This design was run with a modified .lib file in place of the original IHP SG13G2 PDK's. Gate delays, capacitances and power were changed (see the excerpt below), so these are not the results of the original IHP SG13G2. The PDK's .lef, .gds and wire RC files are unchanged.

`config.mk`:
```
export PLATFORM = ihp-sg13g2
export DESIGN_NAME = tdc_carry_chain_channel
export DESIGN_NICKNAME = d
export VERILOG_FILES = /design/src/rtl/tdc_pkg.sv /design/src/rtl/tdc_carry4_chain.sv /design/src/rtl/therm_popcount_enc.sv /design/src/rtl/tdc_carry_chain_channel.sv
export SDC_FILE = /design/constraint.sdc
export NUM_CORES = 1
export LEC_CHECK = 0
export ABC_AREA = 1
export CORE_MARGIN = 25
export CORE_UTILIZATION = 65
export DETAILED_ROUTE_END_ITERATION = 16
export DONT_BUFFER_PORTS = 1
export GPL_TIMING_DRIVEN = 0
export LIB_FILES = /design/modified/sg13g2_stdcell_typ_1p20V_25C.lib
export PLACE_DENSITY = 0.81
export SLEW_MARGIN = 20
export SYNTH_ARGS = -nofsm -noshare
export SYNTH_HDL_FRONTEND = slang
export SYNTH_HIERARCHICAL = 1
export SYNTH_SLANG_ARGS = --single-unit
```
`constraint.sdc`:
```
create_clock -name clk -period 7 [get_ports clk]
set_input_delay 0.35 -clock clk [delete_from_list [all_inputs] [get_ports clk]]
set_output_delay 0.35 -clock clk [all_outputs]
set_load 0.05 [all_outputs]
```
`src/rtl/tdc_pkg.sv`:
```
// Shared definitions for the carry-chain TDC channel.
//   - FSM state encoding for the capture/handshake/dead-time sequence
//   - clog2 helper and fine-code width derivation
//   - default chain length and coarse counter width
package tdc_pkg;

  localparam int NCARRY4_DEF  = 50;
  localparam int COARSE_W_DEF = 16;

  typedef enum logic [1:0] {
    ST_IDLE    = 2'd0,
    ST_CAPTURE = 2'd1,
    ST_HOLD    = 2'd2,
    ST_DEAD    = 2'd3
  } tdc_state_t;

  // Ceiling log2, never below 1 so it can size a vector directly.
  function automatic int clog2(input int value);
    int width;
    width = 1;
    while ((32'd1 << width) < 32'(value)) width = width + 1;
    return width;
  endfunction

  // Fine code must represent 0..L inclusive, L = 4*ncarry4.
  function automatic int fine_width(input int ncarry4);
    return clog2(4 * ncarry4 + 1);
  endfunction

endpackage

```
`src/rtl/tdc_carry4_chain.sv`:
```
// Tapped delay line of NCARRY4 cascaded CARRY4 cells.
// CYINIT of the first cell is the hit input, CI is tied low, every
// select is 1 and every DI is 0, so the hit edge ripples along the
// carry outputs. Each carry output is one tap.
//   hit  : asynchronous hit input (CYINIT of cell 0)
//   taps : 4*NCARRY4 carry outputs, tap 0 nearest the hit entry
module tdc_carry4_chain #(
  parameter int NCARRY4 = 50
) (
  input  logic                 hit,
  output logic [4*NCARRY4-1:0] taps
);

  localparam logic [3:0] CELL_S  = 4'b1111;
  localparam logic [3:0] CELL_DI = 4'b0000;

  for (genvar i = 0; i < NCARRY4; i++) begin : g_cell
    logic                          ci;
    (* keep = "true" *) logic [3:0] co;
    logic                          c;

    if (i == 0) begin : g_first
      assign ci = hit | 1'b0;
    end else begin : g_next
      assign ci = g_cell[i-1].co[3];
    end

    // Carry-mux ripple through the four stages of one cell
    always_comb begin
      c  = ci;
      co = 4'b0000;
      for (int j = 0; j < 4; j++) begin
        c     = CELL_S[j] ? c : CELL_DI[j];
        co[j] = c;
      end
    end

    assign taps[4*i +: 4] = co;
  end

endmodule

```
`src/rtl/therm_popcount_enc.sv`:
```
// Bubble-tolerant thermometer encoder: counts the ones over all taps.
// Two-level adder tree (per-CARRY4 group counts, then a sum); purely
// combinational here. Registering a tree level adds one clock to the
// channel latency.
//   therm : L-bit sampled tap vector (L multiple of 4)
//   code  : number of '1' taps, 0..L
module therm_popcount_enc #(
  parameter int L      = 200,
  parameter int FINE_W = 8
) (
  input  logic [L-1:0]      therm,
  output logic [FINE_W-1:0] code
);

  localparam int NGRP = L / 4;

  logic [2:0]        grp_cnt [NGRP];
  logic [FINE_W-1:0] sum;

  // First tree level: ones within each 4-tap group
  always_comb begin
    grp_cnt = '{default: 3'd0};
    for (int g = 0; g < NGRP; g++) begin
      grp_cnt[g] = {2'b00, therm[4*g]}   + {2'b00, therm[4*g+1]} +
                   {2'b00, therm[4*g+2]} + {2'b00, therm[4*g+3]};
    end
  end

  // Second tree level: accumulate group counts
  always_comb begin
    sum = '0;
    for (int g = 0; g < NGRP; g++) begin
      sum = sum + FINE_W'(grp_cnt[g]);
    end
  end

  assign code = sum;

endmodule

```
`src/rtl/tdc_carry_chain_channel.sv`:
```
// Single-channel carry-chain TDC front end.
// The chain is sampled every clock (s1), re-registered (s2), a rising
// tap[0] marks the hit, and the fine code (popcount of s2) plus the
// coarse count at the sampling edge are held on a valid/ready output.
//   clk, rst_n : system clock, async active-low reset
//   hit        : asynchronous hit into the delay line
//   enable     : arms the channel; low aborts and clears miss_cnt
//   ts_valid/ts_ready : output handshake
//   ts_coarse, ts_fine, ts_sat : timestamp fields
//   miss_cnt   : saturating count of hits seen while busy
//   busy       : FSM not in IDLE
module tdc_carry_chain_channel
  import tdc_pkg::*;
#(
  parameter  int NCARRY4     = NCARRY4_DEF,
  parameter  int COARSE_W    = COARSE_W_DEF,
  parameter  int DEAD_CYCLES = 4,
  parameter  int MISS_W      = 8,
  localparam int L           = 4 * NCARRY4,
  localparam int FINE_W      = fine_width(NCARRY4)
) (
  input  logic                clk,
  input  logic                rst_n,
  input  logic                hit,
  input  logic                enable,
  output logic                ts_valid,
  input  logic                ts_ready,
  output logic [COARSE_W-1:0] ts_coarse,
  output logic [FINE_W-1:0]   ts_fine,
  output logic                ts_sat,
  output logic [MISS_W-1:0]   miss_cnt,
  output logic                busy
);

  localparam int                  DCNT_W    = clog2(DEAD_CYCLES + 1);
  localparam logic [DCNT_W-1:0]   DEAD_LOAD = DCNT_W'(DEAD_CYCLES - 1);
  localparam logic [MISS_W-1:0]   MISS_MAX  = '1;
  localparam logic [FINE_W-1:0]   FULL_CODE = FINE_W'(L);

  (* keep = "true" *)     logic [L-1:0] taps;
  (* ASYNC_REG = "TRUE" *) logic [L-1:0] s1;
  (* ASYNC_REG = "TRUE" *) logic [L-1:0] s2;
  logic                prev0;
  logic                det;
  logic [FINE_W-1:0]   fine_code;
  logic [COARSE_W-1:0] coarse;
  logic [COARSE_W-1:0] coarse_d1;
  logic [COARSE_W-1:0] coarse_d2;
  tdc_state_t          state;
  logic [DCNT_W-1:0]   dead_cnt;

  tdc_carry4_chain #(
    .NCARRY4 (NCARRY4)
  ) u_chain (
    .hit  (hit),
    .taps (taps)
  );

  therm_popcount_enc #(
    .L      (L),
    .FINE_W (FINE_W)
  ) u_enc (
    .therm (s2),
    .code  (fine_code)
  );

  // Rising edge of the synchronised first tap
  assign det = s2[0] & ~prev0;

  // Tap sampling pipeline and coarse counter with matching two-deep delay,
  // so coarse_d2 lines up with s2 (the count at the s1 sampling edge)
  always_ff @(posedge clk or negedge rst_n) begin
    if (!rst_n) begin
      s1        <= '0;
      s2        <= '0;
      prev0     <= 1'b0;
      coarse    <= '0;
      coarse_d1 <= '0;
      coarse_d2 <= '0;
    end else begin
      s1        <= taps;
      s2        <= s1;
      prev0     <= s2[0];
      coarse    <= coarse + COARSE_W'(1);
      coarse_d1 <= coarse;
      coarse_d2 <= coarse_d1;
    end
  end

  // Capture / handshake / dead-time FSM with registered outputs.
  // The timestamp loads on the IDLE->CAPTURE edge so ts_valid appears two
  // clocks after the sampling edge; CAPTURE already honours ts_ready.
  always_ff @(posedge clk or negedge rst_n) begin
    if (!rst_n) begin
      state     <= ST_IDLE;
      ts_valid  <= 1'b0;
      ts_coarse <= '0;
      ts_fine   <= '0;
      ts_sat    <= 1'b0;
      miss_cnt  <= '0;
      busy      <= 1'b0;
      dead_cnt  <= '0;
    end else if (!enable) begin
      state    <= ST_IDLE;
      ts_valid <= 1'b0;
      miss_cnt <= '0;
      busy     <= 1'b0;
      dead_cnt <= '0;
    end else begin
      if (det && (state != ST_IDLE) && (miss_cnt != MISS_MAX)) begin
        miss_cnt <= miss_cnt + MISS_W'(1);
      end
      case (state)
        ST_IDLE: begin
          if (det) begin
            state     <= ST_CAPTURE;
            ts_valid  <= 1'b1;
            ts_coarse <= coarse_d2;
            ts_fine   <= fine_code;
            ts_sat    <= (fine_code == FULL_CODE);
            busy      <= 1'b1;
          end
        end
        ST_CAPTURE, ST_HOLD: begin
          if (ts_ready) begin
            state    <= ST_DEAD;
            ts_valid <= 1'b0;
            dead_cnt <= DEAD_LOAD;
          end else begin
            state <= ST_HOLD;
          end
        end
        ST_DEAD: begin
          if (dead_cnt != '0) begin
            dead_cnt <= dead_cnt - DCNT_W'(1);
          end else if (!s2[0]) begin
            state <= ST_IDLE;
            busy  <= 1'b0;
          end
        end
        default: begin
          state    <= ST_IDLE;
          ts_valid <= 1'b0;
          busy     <= 1'b0;
        end
      endcase
    end
  end

endmodule

```
`ihp-sg13g2_excerpts/config.mk`:
```
# Some lines of ihp-sg13g2/config.mk
# A value set with ?= is a default, which the design's own settings replace.
export DONT_USE_CELLS += \
sg13g2_lgcp_1 \
sg13g2_sighold \
sg13g2_slgcp_1 \
sg13g2_dfrbp_2
export CORE_MARGIN ?= 17.5
export PLACE_DENSITY ?= 0.65
export MIN_ROUTING_LAYER    ?= Metal2
export MAX_ROUTING_LAYER    ?= Metal5
```
`ihp-sg13g2_excerpts/tech.lef`:
```
# Some lines of ihp-sg13g2/lef/sg13g2_tech.lef
LAYER Metal1
  TYPE ROUTING ;
  DIRECTION HORIZONTAL ;
  PITCH 0.42 ;
  WIDTH 0.16 ;
END Metal1
LAYER Metal2
  TYPE ROUTING ;
  DIRECTION VERTICAL ;
  PITCH 0.48 ;
  WIDTH 0.20 ;
END Metal2
LAYER Metal3
  TYPE ROUTING ;
  DIRECTION HORIZONTAL ;
  PITCH 0.42 ;
  WIDTH 0.20 ;
END Metal3
LAYER Metal4
  TYPE ROUTING ;
  DIRECTION VERTICAL ;
  PITCH 0.48 ;
  WIDTH 0.20 ;
END Metal4
LAYER Metal5
  TYPE ROUTING ;
  DIRECTION HORIZONTAL ;
  PITCH 0.42 ;
  WIDTH 0.20 ;
END Metal5
# Some lines of ihp-sg13g2/lef/sg13g2_stdcell.lef
SITE CoreSite
  CLASS CORE ;
  SIZE 0.48 BY 3.78 ;
END CoreSite
```
`ihp-sg13g2_excerpts/setRC.tcl`:
```
# Some lines of ihp-sg13g2/setRC.tcl
# kohm/um and pF/um, for estimates until the routed wires are extracted.
set_layer_rc -layer Metal2 -resistance 2.53519E-03 -capacitance 1.69121E-04
set_layer_rc -layer Metal3 -resistance 1.54329E-03 -capacitance 1.82832E-04
set_layer_rc -layer Metal4 -resistance 6.31424E-04 -capacitance 1.66454E-04
set_layer_rc -layer Metal5 -resistance 6.84051E-04 -capacitance 8.57431E-05
set_wire_rc -signal -resistance 2.07259E-03 -capacitance 1.73072E-04
set_wire_rc -clock -resistance 2.48603E-03 -capacitance 1.44812E-04
```
`ihp-sg13g2_excerpts/modified/cells.lib`:
```
/* modified .lib (not the original values) */
/* An excerpt, not the whole library; the values are the modified ones that the flow read. Cells:
   for some kinds of gate, the type with the most total area after synthesis of run 1. It also
   covers part of the worst setup path after synthesis of run 1. Some of that path's arcs have their
   delay table, with only the index points near the path's slews and loads. Of an arc's conditions,
   only those that set its delay on the path are kept. Further tables are examples, with their first
   few index points only. Everything else is left out. */
/* /design/modified/sg13g2_stdcell_typ_1p20V_25C.lib (modified) */
library (sg13g2_stdcell_typ_1p20V_25C) {
  delay_model : table_lookup;
  capacitive_load_unit (1,pf);
  leakage_power_unit : "1pW";
  time_unit : "1ns";
  voltage_unit : "1V";
  input_threshold_pct_fall : 50;
  input_threshold_pct_rise : 50;
  nom_voltage : 1.2;
  output_threshold_pct_fall : 50;
  output_threshold_pct_rise : 50;
  slew_lower_threshold_pct_fall : 20;
  slew_lower_threshold_pct_rise : 20;
  slew_upper_threshold_pct_fall : 80;
  slew_upper_threshold_pct_rise : 80;
  power_lut_template (POWER_7x7ds1) {
    variable_1 : input_transition_time;
    variable_2 : total_output_net_capacitance;
  }
  lu_table_template (TIMING_DELAY_7x7ds1) {
    variable_1 : input_net_transition;
    variable_2 : total_output_net_capacitance;
  }
  power_lut_template (passive_POWER_7x1ds1) {
    variable_1 : input_transition_time;
  }
  cell (sg13g2_a21oi_1) {
    area : 9.072;
    cell_leakage_power : 115.622;
    pin (Y) {
      direction : "output";
      function : "!((A1*A2)+B1)";
      timing () {
        related_pin : "A1";
        timing_sense : negative_unate;
        timing_type : combinational;
        cell_rise (TIMING_DELAY_7x7ds1) {
          index_1 ("0.0186, 0.0966");
          index_2 ("0.001, 0.0234");
          values ( \
            "0.0849075, 0.323452", \
            "0.131493, 0.382203" \
          );
        }
      }
    }
    pin (A1) {
      direction : "input";
      capacitance : 0.00247141;
    }
    pin (A2) {
      direction : "input";
      capacitance : 0.00250058;
    }
    pin (B1) {
      direction : "input";
      capacitance : 0.0023602;
    }
  }
  cell (sg13g2_and2_1) {
    area : 9.072;
    cell_leakage_power : 148.619;
    pin (X) {
      direction : "output";
      function : "(A*B)";
      timing () {
        related_pin : "A";
        timing_sense : positive_unate;
        timing_type : combinational;
        cell_fall (TIMING_DELAY_7x7ds1) {
          index_1 ("0.0186, 0.0966, 0.174");
          index_2 ("0.001, 0.0234, 0.039");
          values ( \
            "0.0856984, 0.170693, 0.223777", \
            "0.136705, 0.223818, 0.277117", \
            "0.168497, 0.258046, 0.311659" \
          );
        }
      }
    }
    pin (A) {
      direction : "input";
      capacitance : 0.00239001;
    }
    pin (B) {
      direction : "input";
      capacitance : 0.00238395;
    }
  }
  cell (sg13g2_buf_1) {
    area : 7.2576;
    cell_leakage_power : 94.8726;
    pin (X) {
      direction : "output";
      function : "A";
      internal_power () {
        related_pin : "A";
        rise_power (POWER_7x7ds1) {
          index_1 ("0.0186, 0.0966, 0.174");
          index_2 ("0.001, 0.0234");
          values ( \
            "0.00405724, 0.00434834", \
            "0.00386457, 0.00410317", \
            "0.00389154, 0.00406657" \
          );
        }
      }
    }
    pin (A) {
      direction : "input";
      capacitance : 0.00178808;
    }
  }
  cell (sg13g2_buf_8) {
    area : 23.5872;
    pin (X) {
      direction : "output";
      function : "A";
      timing () {
        related_pin : "A";
        timing_sense : positive_unate;
        timing_type : combinational;
        cell_fall (TIMING_DELAY_7x7ds1) {
          index_1 ("0.0186, 0.0966");
          index_2 ("0.001, 0.1872");
          values ( \
            "0.0882571, 0.180018", \
            "0.140277, 0.233731" \
          );
        }
      }
    }
    pin (A) {
      direction : "input";
      capacitance : 0.00676697;
    }
  }
  cell (sg13g2_dfrbpq_1) {
    area : 48.9888;
    cell_leakage_power : 530.937;
    pin (Q) {
      direction : "output";
      function : "IQ";
      timing () {
        related_pin : "CLK";
        timing_sense : non_unate;
        timing_type : rising_edge;
        cell_rise (TIMING_DELAY_7x7ds1) {
          index_1 ("0.0186, 0.0966, 0.174");
          index_2 ("0.001, 0.0234");
          values ( \
            "0.286051, 0.405447", \
            "0.354806, 0.475255", \
            "0.40178, 0.522008" \
          );
        }
      }
    }
    pin (CLK) {
      direction : "input";
      capacitance : 0.00204956;
      internal_power () {
        rise_power (passive_POWER_7x1ds1) {
          index_1 ("0.0186, 0.0966, 0.174");
          values ( \
            "0.00894791, 0.00863501, 0.00865639" \
          );
        }
      }
    }
    pin (D) {
      direction : "input";
      capacitance : 0.00105052;
    }
    pin (RESET_B) {
      direction : "input";
      capacitance : 0.00376413;
    }
    ff (IQ,IQN) {
      clear : "RESET_B'";
      clocked_on : "CLK";
      next_state : "D";
    }
  }
  cell (sg13g2_inv_1) {
    area : 5.4432;
    cell_leakage_power : 91.3546;
    pin (Y) {
      direction : "output";
      function : "!(A)";
    }
    pin (A) {
      direction : "input";
      capacitance : 0.00243733;
    }
  }
  cell (sg13g2_inv_2) {
    area : 7.2576;
    pin (Y) {
      direction : "output";
      function : "!(A)";
      timing () {
        related_pin : "A";
        timing_sense : negative_unate;
        timing_type : combinational;
        cell_fall (TIMING_DELAY_7x7ds1) {
          index_1 ("0.0966, 0.174, 0.3294");
          index_2 ("0.001, 0.0468");
          values ( \
            "0.0465366, 0.159459", \
            "0.0584286, 0.205618", \
            "0.0733486, 0.274551" \
          );
        }
      }
    }
    pin (A) {
      direction : "input";
      capacitance : 0.00482365;
    }
  }
  cell (sg13g2_mux2_1) {
    area : 18.144;
    cell_leakage_power : 300.534;
    pin (X) {
      direction : "output";
      function : "(!S*A0)+(S*A1)";
      timing () {
        related_pin : "A0";
        timing_sense : positive_unate;
        timing_type : combinational;
        cell_rise (TIMING_DELAY_7x7ds1) {
          index_1 ("0.0186, 0.0966");
          index_2 ("0.001, 0.0234");
          values ( \
            "0.0839835, 0.159055", \
            "0.121735, 0.19716" \
          );
        }
      }
    }
    pin (A0) {
      direction : "input";
      capacitance : 0.0025303;
    }
    pin (A1) {
      direction : "input";
      capacitance : 0.002625;
    }
    pin (S) {
      direction : "input";
      capacitance : 0.00459578;
    }
  }
  cell (sg13g2_nand2_1) {
    area : 7.2576;
    cell_leakage_power : 112.119;
    pin (Y) {
      direction : "output";
      function : "!(A*B)";
      timing () {
        related_pin : "B";
        timing_sense : negative_unate;
        timing_type : combinational;
        cell_fall (TIMING_DELAY_7x7ds1) {
          index_1 ("0.0186, 0.0966");
          index_2 ("0.001, 0.0234");
          values ( \
            "0.0539938, 0.19739", \
            "0.0919294, 0.254192" \
          );
        }
      }
    }
    pin (A) {
      direction : "input";
      capacitance : 0.00259734;
    }
    pin (B) {
      direction : "input";
      capacitance : 0.00268031;
    }
  }
  cell (sg13g2_nor2_1) {
    area : 7.2576;
    cell_leakage_power : 116.922;
    pin (Y) {
      direction : "output";
      function : "!(A+B)";
      internal_power () {
        related_pin : "B";
        rise_power (POWER_7x7ds1) {
          index_1 ("0.0186, 0.0966, 0.174");
          index_2 ("0.001, 0.0234, 0.039");
          values ( \
            "0.00133116, 0.00158014, 0.00158163", \
            "0.00128145, 0.00142919, 0.00145036", \
            "0.00137328, 0.00141601, 0.00142736" \
          );
        }
      }
    }
    pin (A) {
      direction : "input";
      capacitance : 0.00319271;
    }
    pin (B) {
      direction : "input";
      capacitance : 0.00306501;
    }
  }
  cell (sg13g2_nor2_2) {
    area : 10.8864;
    pin (Y) {
      direction : "output";
      function : "!(A+B)";
      timing () {
        related_pin : "B";
        timing_sense : negative_unate;
        timing_type : combinational;
        cell_fall (TIMING_DELAY_7x7ds1) {
          index_1 ("0.0186, 0.0966");
          index_2 ("0.001, 0.0234, 0.039");
          values ( \
            "0.0195595, 0.0471343, 0.0644044", \
            "0.038247, 0.0861793, 0.108346" \
          );
        }
      }
    }
    pin (A) {
      direction : "input";
      capacitance : 0.00609349;
    }
    pin (B) {
      direction : "input";
      capacitance : 0.00588454;
    }
  }
  cell (sg13g2_o21ai_1) {
    area : 9.072;
    cell_leakage_power : 96.2464;
    pin (Y) {
      direction : "output";
      function : "!((A1+A2)*B1)";
      timing () {
        related_pin : "B1";
        timing_sense : negative_unate;
        timing_type : combinational;
        when : "(!A1 * A2)";
        cell_rise (TIMING_DELAY_7x7ds1) {
          index_1 ("0.0966, 0.174");
          index_2 ("0.001, 0.0234");
          values ( \
            "0.0764878, 0.225302", \
            "0.0956438, 0.280678" \
          );
        }
      }
    }
    pin (A1) {
      direction : "input";
      capacitance : 0.00269724;
    }
    pin (A2) {
      direction : "input";
      capacitance : 0.00267248;
    }
    pin (B1) {
      direction : "input";
      capacitance : 0.0025677;
    }
  }
  cell (sg13g2_or2_2) {
    area : 10.8864;
    cell_leakage_power : 201.743;
    pin (X) {
      direction : "output";
      function : "(A+B)";
      timing () {
        related_pin : "A";
        timing_sense : positive_unate;
        timing_type : combinational;
        cell_rise (TIMING_DELAY_7x7ds1) {
          index_1 ("0.0186, 0.0966, 0.174");
          index_2 ("0.001, 0.0468");
          values ( \
            "0.0665774, 0.138187", \
            "0.108122, 0.1805", \
            "0.136502, 0.211023" \
          );
        }
      }
    }
    pin (A) {
      direction : "input";
      capacitance : 0.00216136;
    }
    pin (B) {
      direction : "input";
      capacitance : 0.00200959;
    }
  }
  cell (sg13g2_xnor2_1) {
    area : 14.5152;
    cell_leakage_power : 231.773;
    pin (Y) {
      direction : "output";
      function : "!(A^B)";
    }
    pin (A) {
      direction : "input";
      capacitance : 0.00528448;
    }
    pin (B) {
      direction : "input";
      capacitance : 0.00478301;
    }
  }
  cell (sg13g2_xor2_1) {
    area : 14.5152;
    pin (X) {
      direction : "output";
      function : "(A^B)";
      timing () {
        related_pin : "A";
        timing_sense : positive_unate;
        timing_type : combinational;
        when : "!B";
        cell_rise (TIMING_DELAY_7x7ds1) {
          index_1 ("0.0186, 0.0966, 0.174");
          index_2 ("0.001, 0.0234");
          values ( \
            "0.118528, 0.339306", \
            "0.179358, 0.399018", \
            "0.22046, 0.439077" \
          );
        }
      }
    }
    pin (A) {
      direction : "input";
      capacitance : 0.00540055;
    }
    pin (B) {
      direction : "input";
      capacitance : 0.00482747;
    }
  }
}
```
The following results are with the modified .lib, not the original.
---- Cells and area after synthesis of run 1, for the excerpt's cell types ----
instances and area
  cell              number  area (sq um)
  dfrbpq_1          489     23955.5
  nor2_1            631     4579.5
  buf_1             409     2968.4
  nor2_2            132     1437.0
  inv_1             256     1393.5
  xnor2_1           51      740.3
  xor2_1            43      624.2
  a21oi_1           43      390.1
  mux2_1            21      381.0
  and2_1            31      281.2
  inv_2             33      239.5
  nand2_1           25      181.4
  o21ai_1           19      172.4
  or2_2             9       98.0
  buf_8             1       23.6
  other types (16)  574     6245.2
  total             2767    43710.7

---- Worst setup path after synthesis of run 1, arc by arc ----
OpenSTA, ideal clock, no wires.
start of the path
  path kind ............................... register to register
  launch clock arrival .................... 0.0000 ns
arc by arc
  cell            timing arc  edge in and out  input transition (ns)  fanout  output load (pF)  cell delay (ns)
  dfrbpq_1        CLK -> Q    rise -> rise     0.0000                 2       0.0079            0.3064
  xor2_1          A -> X      rise -> rise     0.0800                 2       0.0080            0.2356
  inv_2           A -> Y      rise -> fall     0.1607                 1       0.0058            0.0712
  nor2b_2         A -> Y      fall -> rise     0.0510                 2       0.0085            0.0618
  nor2_2          B -> Y      rise -> fall     0.0576                 2       0.0054            0.0363
  and2_1          A -> X      fall -> fall     0.0319                 1       0.0066            0.1159
  buf_8           A -> X      fall -> fall     0.0494                 4       0.0151            0.1158
  nor3_2          C -> Y      fall -> rise     0.0313                 3       0.0094            0.0875
  nor2_1          B -> Y      rise -> fall     0.0960                 2       0.0056            0.0582
  nor2_1          B -> Y      fall -> rise     0.0390                 2       0.0092            0.0900
  nor2_2          B -> Y      rise -> fall     0.0949                 1       0.0057            0.0479
  nor2_2          B -> Y      fall -> rise     0.0442                 4       0.0143            0.0803
  (+26 left out)  -           -                -                      -       -                 -
  nand2_2         A -> Y      fall -> rise     0.0332                 2       0.0126            0.0644
  inv_4           A -> Y      rise -> fall     0.0700                 2       0.0089            0.0450
  nor2_2          B -> Y      fall -> rise     0.0296                 2       0.0082            0.0559
  nor2b_2         B_N -> Y    rise -> rise     0.0538                 2       0.0092            0.1189
  nor2b_2         A -> Y      rise -> fall     0.0578                 1       0.0058            0.0366
  nor2b_2         A -> Y      fall -> rise     0.0284                 2       0.0122            0.0663
  nor2b_2         A -> Y      rise -> fall     0.0683                 1       0.0047            0.0379
  inv_2           A -> Y      fall -> rise     0.0255                 2       0.0054            0.0353
  nand2_1         B -> Y      rise -> fall     0.0272                 1       0.0029            0.0704
  nor4_1          D -> Y      fall -> rise     0.0758                 1       0.0028            0.1098
  nand4_1         B -> Y      rise -> fall     0.1143                 1       0.0025            0.1752
  o21ai_1         B1 -> Y     fall -> rise     0.1180                 1       0.0010            0.0821
at the end point
  arrival time ............................ 4.8712 ns
  required time ........................... 6.7301 ns
  setup slack ............................. 1.8589 ns

The following results are with the modified .lib, not the original.
==> results_dict.tcl, run 1 <==
set metrics [dict create \
    outcome "finished, violations left" \
    violations "hold timing, fanout limit" \
    die_w_um 305 \
    setup_viol 0 \
    hold_slack_ns -0.0230 \
    placed_area_mm2 0.0423 \
    maxSlewViolCount 0 \
    rsz0062_at_grt "no" \
    drive_gt1_frac 0.170 \
    cp_slowest_cell "xnor2_1" \
    fanout_violations 1 \
    vias_per_cell 5.50 \
    htreeDepth 4 \
    dieArea_mm2 0.0930 \
    cts.sinks 489 \
    crit_fanout 4 \
    overflow 0 \
    postCtsSetupBuffers 0 \
    critPathLaunchType "flip-flop" \
    num_rows 67 \
    crit_type "flip-flop to flip-flop" \
    routabilityCongestion 0.466 \
    worstMarginPinSlew_ns 0.529 \
    hold_path_class "primary input to flip-flop" \
    n_tap_cell 0 \
    drt_iter0_drc 584 \
    port_buffers 0 \
    clockBufferDepth 3 \
    routed_wl_um 50500 \
    clk_pin_slew_ns 0.03 \
    drtAntennaViolNets 0 \
    ios 40 \
    cts_tree "done" \
    die_h_um 305 \
    hold_viol_final 68 \
    crit_top_cell "nor2_2" \
    slew_headroom 0.789 \
    vias 14600 \
    worst_skew_pair.late_latency_ns 0.53 \
    grt_pass1_vias 14300 \
    syn_area_mm2 0.0423 \
    core_area_mm2 0.0644 \
    grt_pass1_wl_um 85200 \
    routedWlPerCell_um 19.0 \
    end_kind "flip-flop" \
    drcViolationCount 0 \
    period_share 0.880 \
    path_delay_family "simple AND/OR/NAND/NOR gates" \
    start_util 0.656 \
    synth_fp_nets 2572 \
    dr.pass1.iters 5 \
    cts_inserted_buffers 79 \
    root_buffer "buf_8" \
    cap_violations 0 \
    fmax_mhz 162 \
    fin_util 0.715 \
    crit_buf_inv 7 \
    dp_hpwl_um 33300 \
    fillers 2621 \
    fin_nets 2662 \
    avgSynthCellArea_um2 16.5 \
    n_antenna_cell 0 \
    max_stage_delay_ns 0.44 \
    grt_max_degree 490 \
    cp.arrival_ns 6.42 \
    grt_usage 0.0719 \
    grt_antenna_before_repair 0 \
    fin_tns_setup_ns 0 \
    required_ns 7.26 \
    area_growth_pct 9.03 \
    yosys_warnings 5 \
    fin_area_mm2 0.0461 \
    layout_min_cycle_time_ns 6.16 \
    fin_worst_skew_ns 0.0101 \
    synthesis.instances 2567 \
]
worst paths after layout:
check | from | end | slack, ns | cells after the start
worst max-delay path | s2[43] | ts_sat | 0.84 | 47
worst min-delay path | hit | s1[148] | -0.02 | 1
worst max register to register | s2[43] | ts_sat | 0.84 | 47
worst min register to register | s1[20] | s2[20] | 0.35 | 0
max in group asynchronous | rst_n | s1[67] | 6.51 | 0
min in group asynchronous | rst_n | coarse[15] | 0.07 | 0
flip-flops by register name, summed over array words and instances (netlist names):
register	flops
s1	200
prev0	1
coarse_d1	16
coarse_d2	16
coarse	16
busy	1
ts_coarse	16
state	2
ts_sat	1
ts_valid	1
dead_cnt	3
ts_fine	8
miss_cnt	8
s2	200
cells in the final DEF, fill, tap and decap left out, types with 51 or more instances in the layout:
| master | instances |
|---|---|
| nor2_1 | 631 |
| dfrbpq_1 | 489 |
| inv_1 | 256 |
| nor3_1 | 213 |
| buf_1 | 213 |
| nor2b_1 | 143 |
| nor2_2 | 132 |
| buf_16 | 81 |
| nor3_2 | 77 |
| nor2b_2 | 63 |
| xnor2_1 | 51 |
what timing repair did:
| item | CTS | global route |
|---|---|---|
| hold buffers | 2 | 3 |
| endpoints found under the hold margin | 4 | 2 |
| gates resized for setup | 0 | 0 |
through the flow:
stage               cells  worst slack, ns  hold slack, ns
finish               2659            0.841         -0.0230
global route         2659            0.148          0.0311
CTS                  2656            0.866         0.00842
detailed placement   2571            0.966           0.342
global placement     2567             1.25           0.341
floorplan            2567             1.86           0.341
cell type report:
class	instances	area, um2	share of cell area
plain buffers	232	1830	0.0397
clock buffers	83	3710	0.0804
inverters	299	1740	0.0378
multi-input cells	1547	14700	0.320
flip-flops and latches	489	24000	0.520
repair buffers	9	111	0.00240
routing by layer:
| layer | wire length [um] | vias up | track usage |
|---|---|---|---|
| Metal1 | - | 8335 | - |
| Metal2 | 32300 | 6037 | 0.208 |
| Metal3 | 16900 | 261 | 0.0915 |
| Metal4 | 1370 | 2 | 0.00101 |
| Metal5 | 3 | - | 0 |
Power of run 1 is left out: the tool's default activity adds up to more than one toggle a clock period on the data nets, which glitch-free logic cannot reach.
==> run 2: changes to the inputs <==
- PLACE_DENSITY: 0.81 -> 0.87
The following results are with the modified .lib, not the original.
==> run 2 against run 1 <==
The run still ends with hold timing, fanout limit unresolved. Setup slack better by 0.035 ns. Via count is 3.2% higher. Clock skew is 0.00051 ns lower. Global-route usage is 0.41 points higher. Utilization hardly changed. Sequential share of layout area hardly changed. Cell count hardly changed. Critical path type unchanged.
==> results_dict.tcl, run 2 (synthesized netlist as in run 1, its figures left out) <==
set metrics [dict create \
    ios 40 \
    layout.cells.non_filler 2661 \
    area_growth_pct 9.03 \
    wl_metal4_um 1870 \
    cp_slowest_cell "xnor2_1" \
    crit_path_start "s2[43]" \
    setup_slack_ns 0.876 \
    top_layer "Metal5" \
    dpl.cell_count 2571 \
    end_kind "flip-flop" \
    dp_hpwl_um 34700 \
    final_common_cell "nor2_1" \
    wl_metal2_um 35100 \
    dieArea_mm2 0.0930 \
    hold_path_startpoint "hit" \
    drive_gt1_frac 0.169 \
    hold_path_class "primary input to flip-flop" \
    setup_viol 0 \
    fanout_violations 1 \
    routedWlPerCell_um 20.3 \
    n_tap_cell 0 \
    overflow 0 \
    outcome "finished, violations left" \
    crit_fanout 4 \
    rsz0062_at_grt "no" \
    cap_violations 0 \
    placed_area_mm2 0.0423 \
    hold_slack_ns -0.0228 \
    layout_min_cycle_time_ns 6.12 \
    start_util 0.656 \
    slew_headroom 0.791 \
    grt_max_degree 490 \
    grt_antenna_before_repair 0 \
    metal3_length_um 17200 \
    vias_per_cell 5.67 \
    period_share 0.875 \
    hold_viol_final 28 \
    port_buffers 0 \
    dr.pass1.iters 5 \
    largestRegisters "s1 (200), s2 (200)" \
    drt_iter0_drc 826 \
    drcViolationCount 0 \
    crit_type "flip-flop to flip-flop" \
    drtAntennaViolNets 0 \
    vias 15100 \
    cts.sinks 489 \
    reg2reg_slack_ns 0.88 \
    fin_area_mm2 0.0461 \
    fin_tns_setup_ns 0 \
    max_stage_delay_ns 0.38 \
    required_ns 7.26 \
    cts_inserted_buffers 79 \
    n_antenna_cell 0 \
    worstMarginPinSlew_ns 0.524 \
    maxSlewViolCount 0 \
    clockBufferDepth 3 \
    num_rows 67 \
    routabilityCongestion 0.461 \
    grt_usage 0.0760 \
    root_buffer "buf_8" \
    cts.hold.buffers_added 2 \
    reg2reg_from "s2[43]" \
    die_w_um 305 \
    fin_worst_skew_ns 0.00963 \
    crit_top_cell "nor2_2" \
    cts_tree "done" \
    clk_pin_slew_ns 0.03 \
    die_h_um 305 \
    grt_pass1_wl_um 89100 \
    htreeDepth 4 \
    core_area_mm2 0.0644 \
    postCtsSetupBuffers 0 \
    violations "hold timing, fanout limit" \
    cp.arrival_ns 6.38 \
    mostFrequentLayoutCells "631 x nor2_1, 489 x dfrbpq_1, 256 x inv_1, 217 x buf_1, 213 x nor3_1" \
    worst_skew_pair.late_latency_ns 0.54 \
    fin_nets 2664 \
    fmax_mhz 163 \
    preCtsSetupSlack_ns 1.10 \
    grt_pass1_vias 14400 \
    routed_wl_um 54100 \
    post_cts_resize_count 0 \
    critPathLaunchType "flip-flop" \
]
==> run 2: changes by cell type in the layout (fill, tap and decap cells not counted), sizes merged <==
cell         previous run  this run
dlygate4sd3             5         3
buf                   319       323
==> run 2: metal layers <==
| metal | vias to the layer above | global-route usage |
|---|---|---|
| Metal3 | 360 | 0.0905 |
| Metal2 | 6378 | 0.226 |
| Metal1 | 8357 | - |
| Metal5 | - | 0 |
| Metal4 | 4 | 0.00165 |
==> run 2: final timing paths <==
check / to / cells after the start
worst max-delay path: ts_sat / 48
worst min-delay path: s1[135] / 1
worst max register to register: ts_sat / 48
worst min register to register: s2[107] / 0
max in group asynchronous: s1[59] / 0
min in group asynchronous: s1[169] / 0
==> run 2: final cells by class <==
| class | count | area [um2] |
|---|---|---|
| Multi-Input combinational cell | 1547 | 14700 |
| Inverter | 299 | 1740 |
| Sequential cell | 489 | 24000 |
| Buffer | 232 | 1830 |
| Timing Repair Buffer | 11 | 107 |
| Fill cell | 2526 | 18400 |
| Clock buffer | 83 | 3710 |
==> run 2: critical path, delay by kind of cell, from the launching register on <==
kind	cells	cell delay, ns
buffers and inverters	7	0.58
and+or+nand+nor	34	3.18
DFF	1	0.36
xor gates and xnor gates	5	1.47
AOI/OAI and AO/OA	2	0.23
==> run 2: stage by stage <==
stage / util / hold slack (ns)
2_1_floorplan: - / 0.341
3_3_place_gp: 0.656 / 0.341
3_5_place_dp: 0.656 / 0.342
4_1_cts: 0.714 / 0.0232
6_report: 0.715 / -0.0228
5_1_grt: 0.715 / 0.0363
Power of run 2 is left out for the same reason.
==> run 3: changes to the inputs <==
- CELL_PAD_IN_SITES_DETAIL_PLACEMENT: not set -> 1
- CELL_PAD_IN_SITES_GLOBAL_PLACEMENT: not set -> 2
- CORE_UTILIZATION: 65 -> 47
- CTS_CLUSTER_SIZE: not set -> 5
- PLACE_DENSITY: 0.87 -> 0.91
The following results are with the modified .lib, not the original.
==> run 3 against run 2 <==
The run ends with fanout limit unresolved. Hold slack better by 0.058 ns. Largest cell class unchanged. Sequential cell count unchanged. Sequential share of layout area is 2.3 points lower. First-iteration DRC count shrank 22%. Clock skew fell by 0.0019 ns. Count of clock-buffer cells in the layout is 47 higher. Setup slack got worse by 0.018 ns. Global-route usage down 0.95 points. Via count decreased by 0.79%.
==> results_dict.tcl, run 3 (synthesized netlist as in run 1, its figures left out) <==
set metrics [dict create \
    required_ns 7.21 \
    grt_max_degree 490 \
    grt_antenna_before_repair 0 \
    largestRegisters "s1 (200), s2 (200)" \
    end_kind "flip-flop" \
    crit_fanout 3 \
    num_rows 78 \
    cp_slowest_cell "dfrbpq_1" \
    worstMarginPinSlew_ns 0.574 \
    crit_top_cell "nor2_1" \
    drcViolationCount 0 \
    postCtsSetupBuffers 0 \
    root_buffer "buf_16" \
    fmax_mhz 163 \
    routed_wl_um 60500 \
    grt_pass1_vias 15900 \
    fin_nets 2695 \
    fin_tns_setup_ns 0 \
    port_buffers 0 \
    dr.pass1.iters 5 \
    slew_headroom 0.771 \
    cp.arrival_ns 6.35 \
    clockBufferDepth 3 \
    outcome "finished, violations left" \
    violations "fanout limit" \
    vias_per_cell 5.54 \
    dp_hpwl_um 38700 \
    ios 40 \
    cts.sinks 489 \
    start_util 0.479 \
    crit_type "flip-flop to flip-flop" \
    fillers 5482 \
    vias 15000 \
    overflow 0 \
    n_tap_cell 0 \
    drive_gt1_frac 0.184 \
    core_area_mm2 0.0882 \
    drt_iter0_drc 647 \
    cts_tree "done" \
    cap_violations 0 \
    cts_inserted_buffers 115 \
    rsz0062_at_grt "no" \
    htreeDepth 4 \
    die_w_um 350 \
    dieArea_mm2 0.122 \
    critPathLaunchType "flip-flop" \
    n_antenna_cell 0 \
    fin_worst_skew_ns 0.00776 \
    hold_viol_final 0 \
    grt_usage 0.0665 \
    die_h_um 350 \
    layout_min_cycle_time_ns 6.14 \
    area_growth_pct 14.0 \
    grt_pass1_wl_um 101000 \
    worst_skew_pair.late_latency_ns 0.47 \
    routedWlPerCell_um 22.4 \
    maxSlewViolCount 0 \
    drtAntennaViolNets 0 \
    final_common_cell "nor2_1" \
    period_share 0.877 \
    max_stage_delay_ns 0.32 \
    routabilityCongestion 0.461 \
    fanout_violations 1 \
    mostFrequentLayoutCells "631 x nor2_1, 489 x dfrbpq_1, 256 x inv_1, 213 x nor3_1, 213 x buf_1" \
    clk_pin_slew_ns 0.03 \
    hold_path_class "primary input to flip-flop" \
    setup_viol 0 \
]
==> run 3: cell types whose count changed in the layout (fill, tap and decap cells not counted), sizes merged <==
cell,previous run,this run
dlygate4sd3,3,2
buf,323,366
==> run 3: worst max-delay path, delay by kind of cell (launching register included) <==
kind	cells	cell delay (ns)
simple gates	49	4.70
buf+inv	5	0.50
flops	1	0.32
xor+xnor	1	0.25
compound gates	1	0.10
==> run 3: layout make-up <==
type	instances	area (um2)	share of cell area
Buffer	232	1830	0.0379
Clock buffer	130	5860	0.122
Inverter	299	1740	0.0362
Multi-Input combinational cell	1547	14700	0.306
Sequential cell	489	24000	0.497
Timing Repair Buffer	6	61.7	0.00128
==> run 3: final timing paths <==
path	to	slack, ns	depth (start not counted)	from
setup reg to reg	ts_sat	0.86	56	s2[145]
max in group asynchronous	s1[59]	6.32	0	rst_n
setup / recovery	ts_sat	0.86	56	s2[145]
hold reg to reg	s2[122]	0.35	0	s1[122]
min in group asynchronous	s2[175]	0.14	0	rst_n
hold / removal	s1[175]	0.04	1	hit
==> run 3: per-layer routing <==
layer | routed length, um | GRT usage | vias up
Metal5 | 0 | 0 | -
Metal4 | 627 | 0 | 0
Metal3 | 20300 | 0.0849 | 105
Metal2 | 39600 | 0.192 | 6435
Metal1 | - | - | 8439
==> run 3: metrics by stage <==
stage / instances / setup slack (ns) / utilization / hold slack, ns / cell area, um2
2_1_floorplan: 2567 / 1.86 / - / 0.341 / 42300
3_3_place_gp: 2567 / 1.29 / 0.479 / 0.341 / 42300
3_5_place_dp: 2571 / 0.998 / 0.480 / 0.343 / 42300
4_1_cts: 2701 / 0.751 / 0.546 / 0.0472 / 48100
5_1_grt: 2703 / 0.132 / 0.546 / 0.0228 / 48200
6_report: 2703 / 0.858 / 0.546 / 0.0353 / 48200
==> run 3: timing repair <==
action,CTS,global route
endpoints found under the hold margin,0,1
hold buffers,0,2
gates resized for setup,0,0
Power of run 3 is left out for the same reason.
